[src/rtl/change_dispenser.sv]
// Purpose: pays out change greedily (5, 2, then 1 zl coins) as timed one-hot solenoid pulses.
// Latency: each coin takes 1+PULSE_CYC+GAP_CYC cycles; done is 1 cycle after the last GAP, or after a failed SELECT.
// Backpressure: change_ready is high only in IDLE with refill low, so a held request waits until the payout finishes.
//
// Ports:
//   clk, reset_n                        clock, asynchronous active-low reset
//   change_valid, change_amt            payout request (amount in zl)
//   change_ready                        request accepted when valid && ready
//   refill                              reload all hoppers (honoured in IDLE only)
//   Coin_out                            one-hot eject: [0] 1 zl, [1] 2 zl, [2] 5 zl
//   busy, done                          payout in progress / one-cycle completion strobe
//   short, owed                         last payout incomplete / unpaid residue
//   empty1, empty2, empty5              hopper count == 0
module change_dispenser #(
    parameter int AMT_W     = 8,
    parameter int CNT_W     = 8,
    parameter int INIT_CNT1 = 20,
    parameter int INIT_CNT2 = 20,
    parameter int INIT_CNT5 = 20,
    parameter int PULSE_CYC = 4,
    parameter int GAP_CYC   = 2
) (
    input  logic             clk,
    input  logic             reset_n,
    input  logic             change_valid,
    input  logic [AMT_W-1:0] change_amt,
    output logic             change_ready,
    input  logic             refill,
    output logic [2:0]       Coin_out,
    output logic             busy,
    output logic             done,
    output logic             short,
    output logic [AMT_W-1:0] owed,
    output logic             empty1,
    output logic             empty2,
    output logic             empty5
);

    typedef enum logic [2:0] {IDLE, SELECT, PULSE, GAP, DONE} state_t;

    localparam int TMR_W = 16;

    state_t           state;
    logic [AMT_W-1:0] remaining;
    logic [TMR_W-1:0] tmr;
    logic [CNT_W-1:0] cnt1;
    logic [CNT_W-1:0] cnt2;
    logic [CNT_W-1:0] cnt5;

    assign change_ready = (state == IDLE) && !refill;
    assign busy         = (state != IDLE);
    assign empty1       = (cnt1 == '0);
    assign empty2       = (cnt2 == '0);
    assign empty5       = (cnt5 == '0);

    always_ff @(posedge clk or negedge reset_n) begin
        if (!reset_n) begin
            state     <= IDLE;
            remaining <= '0;
            tmr       <= '0;
            cnt1      <= CNT_W'(INIT_CNT1);
            cnt2      <= CNT_W'(INIT_CNT2);
            cnt5      <= CNT_W'(INIT_CNT5);
            Coin_out  <= '0;
            done      <= 1'b0;
            short     <= 1'b0;
            owed      <= '0;
        end else begin
            done <= 1'b0;
            case (state)
                IDLE: begin
                    // Refill takes priority; change_ready is low in that cycle.
                    if (refill) begin
                        cnt1 <= CNT_W'(INIT_CNT1);
                        cnt2 <= CNT_W'(INIT_CNT2);
                        cnt5 <= CNT_W'(INIT_CNT5);
                    end else if (change_valid) begin
                        remaining <= change_amt;
                        short     <= 1'b0;
                        owed      <= '0;
                        if (change_amt == '0) begin
                            done  <= 1'b1;
                            state <= DONE;
                        end else begin
                            state <= SELECT;
                        end
                    end
                end
                SELECT: begin
                    // Strictly greedy: no backtracking when a smaller hopper is empty.
                    if (remaining >= AMT_W'(5) && cnt5 != '0) begin
                        remaining <= remaining - AMT_W'(5);
                        cnt5      <= cnt5 - CNT_W'(1);
                        Coin_out  <= 3'b100;
                        state     <= PULSE;
                    end else if (remaining >= AMT_W'(2) && cnt2 != '0) begin
                        remaining <= remaining - AMT_W'(2);
                        cnt2      <= cnt2 - CNT_W'(1);
                        Coin_out  <= 3'b010;
                        state     <= PULSE;
                    end else if (remaining >= AMT_W'(1) && cnt1 != '0) begin
                        remaining <= remaining - AMT_W'(1);
                        cnt1      <= cnt1 - CNT_W'(1);
                        Coin_out  <= 3'b001;
                        state     <= PULSE;
                    end else begin
                        short <= 1'b1;
                        owed  <= remaining;
                        done  <= 1'b1;
                        state <= DONE;
                    end
                end
                PULSE: begin
                    // Coin_out was loaded on entry, so it is high for exactly PULSE_CYC cycles.
                    if (tmr == TMR_W'(PULSE_CYC - 1)) begin
                        tmr      <= '0;
                        Coin_out <= '0;
                        state    <= GAP;
                    end else begin
                        tmr <= tmr + TMR_W'(1);
                    end
                end
                GAP: begin
                    if (tmr == TMR_W'(GAP_CYC - 1)) begin
                        tmr <= '0;
                        if (remaining != '0) begin
                            state <= SELECT;
                        end else begin
                            done  <= 1'b1;
                            state <= DONE;
                        end
                    end else begin
                        tmr <= tmr + TMR_W'(1);
                    end
                end
                DONE: begin
                    state <= IDLE;
                end
                default: begin
                    state <= IDLE;
                end
            endcase
        end
    end

endmodule

[config.mk]
export PLATFORM = asap7
export DESIGN_NAME = change_dispenser
export DESIGN_NICKNAME = d
export VERILOG_FILES = /design/src/rtl/change_dispenser.sv
export SDC_FILE = /design/constraint.sdc
export NUM_CORES = 1
export LEC_CHECK = 0
export BUFFER_PORTS_ARGS = -buffer_cell BUFx4_ASAP7_75t_R
export CAP_MARGIN = 20
export CORE_ASPECT_RATIO = 1.25
export CORE_MARGIN = 1.2
export CORE_UTILIZATION = 40
export CORNER = WC
export DETAILED_ROUTE_END_ITERATION = 10
export HOLD_SLACK_MARGIN = 5.0
export RECOVER_POWER = 50
export SYNTH_ARGS = -nofsm -noshare
export SYNTH_HDL_FRONTEND = slang
export SYNTH_SLANG_ARGS = --single-unit
[constraint.sdc]
# times in ps, capacitances in fF
create_clock -name clk -period 734 [get_ports clk]
set_input_delay 36.7 -clock clk [delete_from_list [all_inputs] [get_ports clk]]
set_output_delay 36.7 -clock clk [all_outputs]
set_load 2 [all_outputs]
* Word level (Yosys, flattened, before mapping)
Index checks and enable logic that the tools add are counted.
** Word-level totals
- Register bits :: 64
- Output and inout port bits :: 18
- Logic and storage cells :: 117
- Input port bits :: 12
** Operators by class
- Multiplexer cells :: 55
- Add/sub/neg operators :: 7
- Equal/unequal tests :: 17
- Reductions and logical operators :: 25
- Order comparisons :: 3
** Operators with widths (count)
- $mux W8 :: 17
- $pmux W8 S2 :: 5
- $mux W3 :: 13
- $logic_not A8 Y1 :: 4
- $mux W16 :: 2
- $pmux W16 S2 :: 1
- $reduce_bool A8 Y1 :: 4
- $sub A8 B1 Y8 const B :: 4
- $ne A2 B2 Y1 const B :: 11
- $add A16 B1 Y16 const B :: 1
- $eq A16 B1 Y1 const B :: 1
- $eq A16 B2 Y1 const B :: 1
- $mux W1 :: 13
- $pmux W3 S4 :: 1
- $reduce_and A4 Y1 :: 3
- $ge A8 B1 Y1 const B :: 1
- $ge A8 B2 Y1 const B :: 1
- $ge A8 B3 Y1 const B :: 1
- $sub A8 B2 Y8 const B :: 1
- $sub A8 B3 Y8 const B :: 1
- $eq A3 B2 Y1 const B :: 2
- $pmux W3 S2 :: 1
- $reduce_and A3 Y1 :: 2
- $reduce_and A6 Y1 :: 1
- other kinds (10) :: 15

* Depth between registers and ports, before layout
Gate-level depths: netlist (run 1).
- Depth in word-level cells :: 6
- Depth in mapped cells :: 9
- Depth with buffers taken out :: 7

* Worst setup path after synthesis (run 1)
OpenSTA, ideal clock, no wires.
- Path kind :: register to register
- Start point :: register tmr[1]
- End point :: register tmr[15]
- Data required time :: 699.8 ps
- Buffers on the path :: 1
- Setup slack :: 155.7 ps
- Cell stages (with the launch flop) :: 8
- Arrival :: 544.0 ps
- Period minus slack after synthesis :: 578.3 ps
- Library setup time :: 34.2 ps
- Cells stage by stage :: DFFASRHQNx1 BUFx3 OR2x2 OR5x1 OR5x1 OR5x1 OR3x1 XOR2x2
** On the way
- Cells in the longest elaborated chain, start to end :: 3
- Elaborated cells on any way between the ends :: 6
- Those cells by class :: 1 x add/sub; 2 x eq/ne; 3 x mux
** Ends and longest elaborated chain
- start, declared :: RTL line 45 : logic [TMR_W-1:0] tmr;
- start signal, assigned :: RTL line 120 : tmr <= tmr + TMR_W'(1);
- start signal, assigned :: RTL line 133 : tmr <= tmr + TMR_W'(1);
- $add A16 B1 Y16 (tied with other cells) :: RTL line 120, 133
- $mux W16 (on tied branches) :: RTL line 124, 115
- $pmux W16 S2 * :: RTL line 70 : case (state)
Every way passes the cells marked *; elsewhere a longest branch is shown, timed or not.
A chain may end at the register's enable or synchronous reset.

* Worst setup path in the final report (run 1)
Same ends and word-level chain as after synthesis.

==> flow_metrics.py, run 1 <==
metrics = {
    "status": {
        "status": "finished clean",
    },
    "critical_path": {
        "rr_startpoint": "tmr[1]",
        "rr_worst_depth": 6,
        "critical_path_buf_inv_count": 0,
        "slowest_stage": "DFFASRHQNx1",
        "critPathMostFrequentCell": "OR5x1",
        "crit_arrival_ps": 677,
        "cp_slowest_stage_delay_ps": 134,
        "critPathKind": "reg2reg",
        "cp.required_ps": 795,
        "critical-path-top-delay-family": "simple AND/OR/NAND/NOR gates",
        "cp-end-kind": "flop",
        "path_cells": "OR2x2, OR5x1, OR5x1, OR5x1, OR3x1, XOR2x2",
        "rr_endpoint": "tmr[15]",
        "start_kind": "flop",
        "r2r_setup_slack_ps": 119,
        "worst-path-max-fanout": 8,
    },
    "final_layout": {
        "num_antenna_cells": 0,
        "multiInputGateArea_um2": 27.8,
        "num-fill-cells": 742,
        "final_cell_area_um2": 64.9,
        "final_nets": 486,
        "finalNonFillerCells": 575,
        "drive_above_1_share_pct": 25.5,
        "area.sequential_um2": 24.3,
        "area_delta_synth_final_pct": 16.9,
    },
    "die": {
        "die_h_um": 15.6,
        "ios": 30,
        "die-area_um2": 202,
        "coreArea_um2": 136,
        "die_x_um": 12.9,
        "start_util_pct": 40.9,
        "fp-row-count": 48,
    },
    "worst_hold_path": {
        "worstHoldStart": "change_amt[2]",
        "hold_end": "remaining[2]",
        "whs_path_depth": 3,
        "hp-class": "in2reg",
    },
    "clock_network": {
        "cts_resized": 0,
        "cts_htree_levels": 3,
        "clk_path_buf_depth": 2,
        "insertion_delay_ps": 93,
        "cts.sinks": 64,
        "clk_pin_slew_ps": 32,
        "clockRootBuffer": "BUFx4",
        "cts_tree": "done",
        "numCtsBuffers": 9,
        "post-cts-setup-buffers": 0,
    },
    "synthesis": {
        "yosysSeqAreaShare_pct": 43.7,
        "syn_avg_cell_area_um2": 0.145,
        "postSynthCellCount": 383,
        "synth_warnings": 1,
        "synth_area_um2": 55.6,
        "ys_ff_latch": 64,
        "synth_cell_types": 32,
    },
    "sta": {
        "tightest_slew_ps": 261,
        "hold_viol": 0,
        "setup_viol": 0,
        "grt_setup_unrepaired": "no",
        "finalCriticalPeriod_ps": 615,
        "setup_tns_ps": 0,
        "fin_skew_ps": 7.97,
        "period_share_pct": 83.9,
        "maxSlewHeadroom_pct": 18.3,
        "maxSlewViolCount": 0,
        "clock.fmax_mhz": 1620,
    },
    "grt": {
        "grt_pass1_wl_mm": 1.84,
        "grt_pass1_vias": 3735,
        "gr-total-overflow": 0,
        "grt_max_degree": 36,
        "grt.total_usage_pct": 7.08,
    },
    "drt": {
        "first_pass_iters": 4,
        "drc": 0,
        "drt_iter0_drc": 38,
        "vias": 3947,
        "maxUsedRoutingLayer": "M5",
        "vias_per_cell": 6.86,
        "totalWireLength_mm": 1.13,
        "wl_m2_um": 410,
        "dr_wl_m4_um": 77,
        "drtAntennaViolNets": 0,
        "wl_m3_um": 610,
        "wl_per_cell_um": 1.96,
    },
    "power": {
        "cellPowerDensity_nw_per_um2": 4780,
        "leakage_nw": 669,
        "ir_drop_v": 0.00245,
        "power_uw": 310,
    },
    "placed_design": {
        "dpl_cell_area_um2": 62.7,
        "gp_congestion": 0.605,
        "numPortBuffers": 29,
        "dp_hpwl_um": 818,
        "dpl.cell_count": 553,
    },
    "flow_run": {
        "cap_violations": 0,
    },
}
-- worst max-delay path by stage --
stage	from	depth (start not counted)	to	slack, ps
4_1_cts	tmr[1]	6	tmr[15]	119
2_1_floorplan	tmr[1]	7	tmr[15]	156
3_5_place_dp	tmr[1]	6	tmr[15]	126
6_report	tmr[1]	6	tmr[15]	119
3_3_place_gp	tmr[1]	6	tmr[15]	127
5_1_grt	remaining[7]	6	remaining[0]	101
-- kinds of logic (layout without fill, tap and decap cells) --
kind of cell	after synthesis	in the layout	share of synthesized area, %
other	1	64	0.0787
AO/OA/AOI/OAI	120	120	24.3
buffers and inverters	62	95	6.22
XOR/XNOR	20	20	5.77
flip-flops	64	64	43.7
AND/OR/NAND/NOR	116	116	19.9
-- registers in the layout, indices dropped and copies added (netlist names) --
name / flops
cnt2: 8
done: 1
cnt5: 8
remaining: 8
state: 3
Coin_out: 3
tmr: 16
owed: 8
short: 1
cnt1: 8
-- through the flow --
step	utilization, %	hold slack [ps]	setup slack (ps)
2_1_floorplan	-	-6.14	156
3_5_place_dp	46.2	80.6	126
3_3_place_gp	46.2	80.9	127
5_1_grt	47.8	9.21	101
6_report	47.8	15.8	119
4_1_cts	47.8	12.6	119
-- cells in the mapped netlist --
cell type     n  area, um^2
BUFx3         1      0.0875
AO22x1        5       0.656
NAND3x1       4       0.642
AND2x2       16        1.40
OA21x2        9       0.919
AND4x1       12        1.22
AOI221x1      1       0.204
INVx1        37        1.62
OA22x2        1       0.146
OR5x1         4       0.467
AO32x1        3       0.350
TIEHIx1       1      0.0437
NAND2x1      17        1.49
AND3x1       20        1.75
DFFASRHQNx1  64        24.3
OAI22x1      11        1.60
AOI211x1      2       0.350
AO21x1       39        3.41
BUFx2        24        1.75
AND5x1        7       0.816
NOR3x1        1       0.160
OR4x1         5       0.510
AO221x1       3       0.437
OA211x2       9        1.05
AOI21x1      14        1.63
AOI22x1       2       0.292
NOR2x1       11       0.962
XOR2x2       12        1.92
XNOR2x2       8        1.28
OR2x2         9       0.787
OAI21x1      21        2.45
OR3x1        10       0.875
-- per-layer routing --
| metal | GRT usage [%] | vias up |
|---|---|---|
| M7 | 0 | - |
| M6 | 0 | 0 |
| M5 | 2.08 | 0 |
| M4 | 1.55 | 26 |
| M3 | 15.3 | 181 |
| M2 | 15.3 | 2267 |
| M1 | - | 1473 |
-- what timing repair did --
item                       4_1_cts  5_1_grt
hold buffers                     6        0
hold endpoints to repair        46        0
setup endpoints to repair        0        0
-- where the power goes --
part | internal [mW] | leakage [nW] | switching [mW]
sequential | 0.0945 | 141 | 0.0257
combinational | 0.0680 | 498 | 0.0614
clock | 0.0306 | 30.3 | 0.0295
total | 0.193 | 669 | 0.117
-- worst reg2reg max path, stage delays in order (launching register included) --
cell,delay [ps]
DFFASRHQNx1,134
OR2x2,53
OR5x1,95
OR5x1,101
OR5x1,93
OR3x1,57
XOR2x2,53
-- cell type report --
| class | count | share of cell area [%] |
|---|---|---|
| Clock buffer | 12 | 2.27 |
| Clock inverter | 4 | 0.472 |
| Inverter | 37 | 2.49 |
| Multi-Input combinational cell | 256 | 42.8 |
| Sequential cell | 64 | 37.4 |
| Tap cell | 96 | 4.31 |
| Tie cell | 64 | 4.31 |
| Timing Repair Buffer | 42 | 5.97 |
-- layout by cell type, fill, tap and decap left out, drive strengths merged, types with 5 or more instances in the layout --
cell | synthesis | layout
AND2 | 16 | 16
AND3 | 20 | 20
AND4 | 12 | 12
AND5 | 7 | 7
AO21 | 39 | 39
AO22 | 5 | 5
AOI21 | 14 | 14
BUF | 25 | 54
DFFASRHQN | 64 | 64
INV | 37 | 41
NAND2 | 17 | 17
NOR2 | 11 | 11
OA21 | 9 | 9
OA211 | 9 | 9
OAI21 | 21 | 21
OAI22 | 11 | 11
OR2 | 9 | 9
OR3 | 10 | 10
OR4 | 5 | 5
TIEHI | 1 | 64
XNOR2 | 8 | 8
XOR2 | 12 | 12
Power figures use the tool's default switching activity.
==> run 2: changes to the inputs <==
clock period = 560 ps   (was 734 ps; I/O delays follow)
==> run 2 against run 1 <==
Net effect: first-iteration DRC count rose to 2.6 times the previous value; via count increased by 2.1%; setup slack worse by 90 ps; critical endpoint is now cnt1[2]; maximum frequency increased by 16%; largest power group unchanged; clock power up 40%; core utilization is 1.9 points higher; sequential share of layout area down 1.4 points; sequential power grew 24%; largest cell class unchanged.
==> flow_metrics.py, run 2 (synthesized netlist as in run 1, its figures left out) <==
metrics = {
    "drt": {
        "drc": 0,
        "wl_per_cell_um": 1.90,
        "maxUsedRoutingLayer": "M5",
        "vias": 4028,
        "vias_per_cell": 6.63,
        "wl_m3_um": 622,
        "totalWireLength_mm": 1.16,
        "wl_m2_um": 438,
        "drt_iter0_drc": 97,
        "dr_wl_m4_um": 74,
        "drtAntennaViolNets": 0,
        "first_pass_iters": 3,
    },
    "clock_network": {
        "cts_tree": "done",
        "clk_path_buf_depth": 2,
        "numCtsBuffers": 9,
        "clk_pin_slew_ps": 33,
        "insertion_delay_ps": 91,
        "post-cts-setup-buffers": 0,
        "clockRootBuffer": "BUFx4",
        "cts.sinks": 64,
        "cts_htree_levels": 3,
    },
    "die": {
        "start_util_pct": 40.9,
        "ios": 30,
        "die-area_um2": 202,
        "die_x_um": 12.9,
        "die_h_um": 15.6,
        "fp-row-count": 48,
        "coreArea_um2": 136,
    },
    "final_layout": {
        "utilization_pct": 49.7,
        "drive_above_1_share_pct": 30.5,
        "final_cell_mix": "DFFASRHQNx1, TIEHIx1, BUFx2, AO21x1",
        "largest_reg_flops": 16,
        "finalNonFillerCells": 608,
        "area_delta_synth_final_pct": 21.6,
        "num_antenna_cells": 0,
        "largest-register": "tmr",
        "final_nets": 519,
    },
    "power": {
        "cellPowerDensity_nw_per_um2": 6300,
        "ir_drop_v": 0.00250,
        "p_switching_uw": 157,
        "p_clk_share_pct": 19.9,
        "power_uw": 425,
        "switching_share_pct": 36.9,
        "combinationalPowerShare_pct": 45.2,
        "power.internal_uw": 268,
        "pwr-share-seq_pct": 34.9,
        "leakage_nw": 720,
    },
    "critical_path": {
        "start_kind": "flop",
        "crit_arrival_ps": 591,
        "cp.required_ps": 619,
        "critical-path-top-delay-family": "compound AO/OA/AOI/OAI gates",
        "critical_path_buf_inv_count": 1,
        "r2r_setup_slack_ps": 28,
        "cp-end-kind": "flop",
        "cp_slowest_stage_delay_ps": 111,
        "path_cells": "AND5x1, AOI22x1, BUFx2, AOI211x1, AO21x1, OAI21x1, AOI21x1",
        "cp.depth": 7,
        "rr_worst_depth": 7,
        "critPathKind": "reg2reg",
        "worst-path-max-fanout": 8,
        "slowest_stage": "AND5x1",
    },
    "sta": {
        "fin_skew_ps": 6.50,
        "hold_slack_ps": 13.4,
        "period_share_pct": 95.0,
        "setup_tns_ps": 0,
        "hold_viol": 0,
        "finalCriticalPeriod_ps": 532,
        "setup_viol": 0,
        "clock.fmax_mhz": 1880,
        "maxSlewViolCount": 0,
        "tightest_slew_ps": 308,
        "grt_setup_unrepaired": "no",
        "maxSlewHeadroom_pct": 3.74,
    },
    "grt": {
        "grt_pass1_vias": 3745,
        "grt_max_degree": 46,
        "grt_pass1_wl_mm": 1.87,
        "grt.total_usage_pct": 7.20,
        "gr-total-overflow": 0,
    },
    "placed_design": {
        "numPortBuffers": 29,
        "gp_congestion": 0.560,
        "dp_hpwl_um": 855,
        "dpl.cell_count": 579,
    },
    "worst_hold_path": {
        "whs_path_depth": 4,
        "hp-class": "in2reg",
    },
    "status": {
        "status": "finished clean",
    },
    "flow_run": {
        "cap_violations": 0,
    },
}
-- run 2: cell count changes in the layout (fill, tap and decap cells not counted) --
cell,before,now
BUFx2,14,47
NOR2x1,11,10
INVx4,1,2
NOR2x2,0,1
BUFx10,1,2
INVx3,3,1
-- run 2: final timing paths --
path / startpoint / to
min in group asynchronous: reset_n / cnt5[4]
setup / recovery: remaining[6] / cnt1[2]
hold reg to reg: cnt1[7] / cnt1[7]
setup reg to reg: remaining[6] / cnt1[2]
hold / removal: change_amt[6] / remaining[6]
max in group asynchronous: reset_n / tmr[9]
-- run 2: metal layers --
| metal | up-vias | global-route usage, % |
|---|---|---|
| M7 | - | 0 |
| M6 | 0 | 0 |
| M5 | 0 | 1.65 |
| M4 | 22 | 1.79 |
| M3 | 179 | 15.4 |
| M2 | 2288 | 16.0 |
| M1 | 1539 | - |
-- run 2: layout make-up --
type / count / area (um^2)
fillers: 733 / 68.2
multi-input cells: 256 / 27.8
flip-flops and latches: 64 / 24.3
repair buffers: 75 / 6.28
well taps: 96 / 2.80
tie cells: 64 / 2.80
clock buffers: 13 / 1.68
inverters: 37 / 1.62
clock inverters: 3 / 0.248
-- run 2: timing repair --
item	4_1_cts	5_1_grt
endpoints found under the setup margin	0	9
hold buffers	10	3
hold endpoints to repair	52	3
-- run 2: power groups by stage --
stage | combinational [mW] | clock, mW | sequential, mW
after floorplan | 0.165 | 0 | 0.147
after global placement | 0.189 | 0 | 0.150
after detailed placement | 0.190 | 0 | 0.151
after CTS | 0.192 | 0.0860 | 0.149
after global routing | 0.201 | 0.0902 | 0.151
final | 0.192 | 0.0845 | 0.149
-- run 2: worst min-delay path, delay by kind of cell --
| kind | cells | cell delay [ps] |
|---|---|---|
| buffers and inverters | 2 | 62 |
| AO/OA/AOI/OAI | 2 | 37 |
-- run 2: through the flow --
| step | setup slack (ps) | cell area [um^2] |
|---|---|---|
| 2_1_floorplan | -7.89 | 58.3 |
| 5_1_grt | 1.74 | 67.5 |
| 6_report | 28.2 | 67.5 |
| 4_1_cts | 15.2 | 67.4 |
| 3_3_place_gp | 34.0 | 64.6 |
| 3_5_place_dp | 19.8 | 64.6 |
==> run 3: changes to the inputs <==
PLACE_DENSITY = 0.7   (was not set)
clock period = 670 ps   (was 560 ps; I/O delays follow)
==> run 3 against run 2 <==
Net effect: the flow now finishes with violations (max-slew violations); clock power down 21%; die area unchanged; sequential power down 13%; final cell count down 4.8%; flip-flop and latch count unchanged; largest cell class unchanged.
==> flow_metrics.py, run 3 (synthesized netlist as in run 1, its figures left out) <==
metrics = {
    "critical_path": {
        "cp.required_ps": 732,
        "cp_slowest_stage_delay_ps": 127,
        "slowest_stage": "DFFASRHQNx1",
        "critical_path_buf_inv_count": 0,
        "cp.depth": 6,
        "critical-path-top-delay-family": "compound AO/OA/AOI/OAI gates",
        "critPathKind": "reg2reg",
        "start_kind": "flop",
        "worst-path-max-fanout": 11,
        "rr_worst_depth": 6,
        "path_cells": "AND5x1, NAND2x1, AOI221x1, AOI21x1, OA211x2, OA21x2",
        "cp-end-kind": "flop",
        "crit_arrival_ps": 664,
    },
    "worst_hold_path": {
        "hp-class": "in2reg",
        "whs_path_depth": 3,
    },
    "sta": {
        "maxSlewViolCount": 65,
        "tightest_slew_ps": 449,
        "setup_tns_ps": 0,
        "setup_viol": 0,
        "period_share_pct": 89.9,
        "fin_skew_ps": 7.73,
        "clock.fmax_mhz": 1660,
        "hold_viol": 0,
        "worst_slack_ps": 67.9,
        "finalCriticalPeriod_ps": 602,
        "grt_setup_unrepaired": "no",
        "maxSlewHeadroom_pct": -40.3,
    },
    "flow_run": {
        "cap_violations": 0,
    },
    "die": {
        "start_util_pct": 40.9,
        "ios": 30,
        "die_x_um": 12.9,
        "coreArea_um2": 136,
        "fp-row-count": 48,
        "die-area_um2": 202,
        "die_h_um": 15.6,
    },
    "drt": {
        "wl_m3_um": 592,
        "wl_m2_um": 400,
        "vias_per_cell": 6.64,
        "drc": 0,
        "totalWireLength_mm": 1.08,
        "vias": 3843,
        "drtAntennaViolNets": 0,
        "first_pass_iters": 5,
        "dr_wl_m4_um": 57,
        "drt_iter0_drc": 112,
        "wl_per_cell_um": 1.86,
    },
    "clock_network": {
        "insertion_delay_ps": 92,
        "cts_tree": "done",
        "clk_path_buf_depth": 2,
        "clk_pin_slew_ps": 35,
        "cts.sinks": 64,
        "cts_htree_levels": 3,
        "numCtsBuffers": 9,
        "post-cts-setup-buffers": 0,
        "clockRootBuffer": "BUFx4",
    },
    "grt": {
        "gr-total-overflow": 0,
        "grt.total_usage_pct": 6.59,
        "grt_max_degree": 65,
        "grt_pass1_vias": 3617,
        "grt_pass1_wl_mm": 1.75,
    },
    "final_layout": {
        "largest_reg_flops": 16,
        "num_antenna_cells": 0,
        "largest-register": "tmr",
        "final_cell_area_um2": 65.2,
        "area_delta_synth_final_pct": 17.4,
        "final_cell_mix": "DFFASRHQNx1, TIEHIx1, AO21x1, INVx1, BUFx4",
        "finalNonFillerCells": 579,
        "final_nets": 490,
        "drive_above_1_share_pct": 26.1,
    },
    "placed_design": {
        "dp_hpwl_um": 804,
        "dpl_cell_area_um2": 63.2,
        "pre_cts_slack_ps": 78.1,
        "numPortBuffers": 29,
        "gp_congestion": 0.551,
        "dpl.cell_count": 559,
    },
    "status": {
        "violations": "max-slew violations",
        "status": "finished with violations",
    },
    "power": {
        "ir_drop_v": 0.00218,
        "power_uw": 343,
        "leakage_nw": 679,
        "cellPowerDensity_nw_per_um2": 5260,
    },
}
[run 3: layout make-up]
type	instances	area [um^2]
well taps	96	2.80
clock inverters	5	0.452
multi-input cells	256	27.8
repair buffers	46	4.17
clock buffers	11	1.33
tie cells	64	2.80
inverters	37	1.62
flip-flops and latches	64	24.3
fillers	701	70.6
[run 3: what timing repair did]
item | in CTS | in global routing
hold buffers | 4 | 0
endpoints found under the hold margin | 61 | 0
resized for setup | 0 | 0
[run 3: worst paths after layout]
check                         startpoint            to  slack [ps]
setup / recovery            remaining[7]  remaining[0]          68
hold / removal             change_amt[2]  remaining[2]          12
setup reg to reg            remaining[7]  remaining[0]          68
hold reg to reg                  cnt1[7]       cnt1[7]          81
max in group asynchronous        reset_n       cnt1[2]         423
min in group asynchronous        reset_n       cnt2[3]          54
[run 3: routing by layer]
layer / track usage, % / part of all wire [%] / vias to the layer above
M7: 0 / 0 / -
M6: 0 / 0 / 0
M5: 1.83 / 2.2 / 0
M4: 1.61 / 5.3 / 23
M3: 14.4 / 55 / 145
M2: 14.0 / 37 / 2194
M1: - / - / 1481
[run 3: through the flow]
| stage | utilization (%) | hold slack [ps] |
|---|---|---|
| after floorplan | - | -9.34 |
| after global placement | 46.5 | 80.3 |
| after detailed placement | 46.5 | 81.8 |
| after CTS | 48.1 | 9.02 |
| after global routing | 48.0 | 5.53 |
| final | 48.0 | 11.7 |
[run 3: tightest hold or removal path, stage by stage]
cell    delay [ps]
BUFx4           35
AO21x1          31
AO21x1          30
[run 3: report_power, final]
| part | switching [mW] | total (mW) | leakage [nW] | internal, mW |
|---|---|---|---|---|
| logic | 0.0709 | 0.147 | 507 | 0.0761 |
| clock network | 0.0347 | 0.0665 | 30.8 | 0.0318 |
| registers | 0.0251 | 0.129 | 141 | 0.104 |
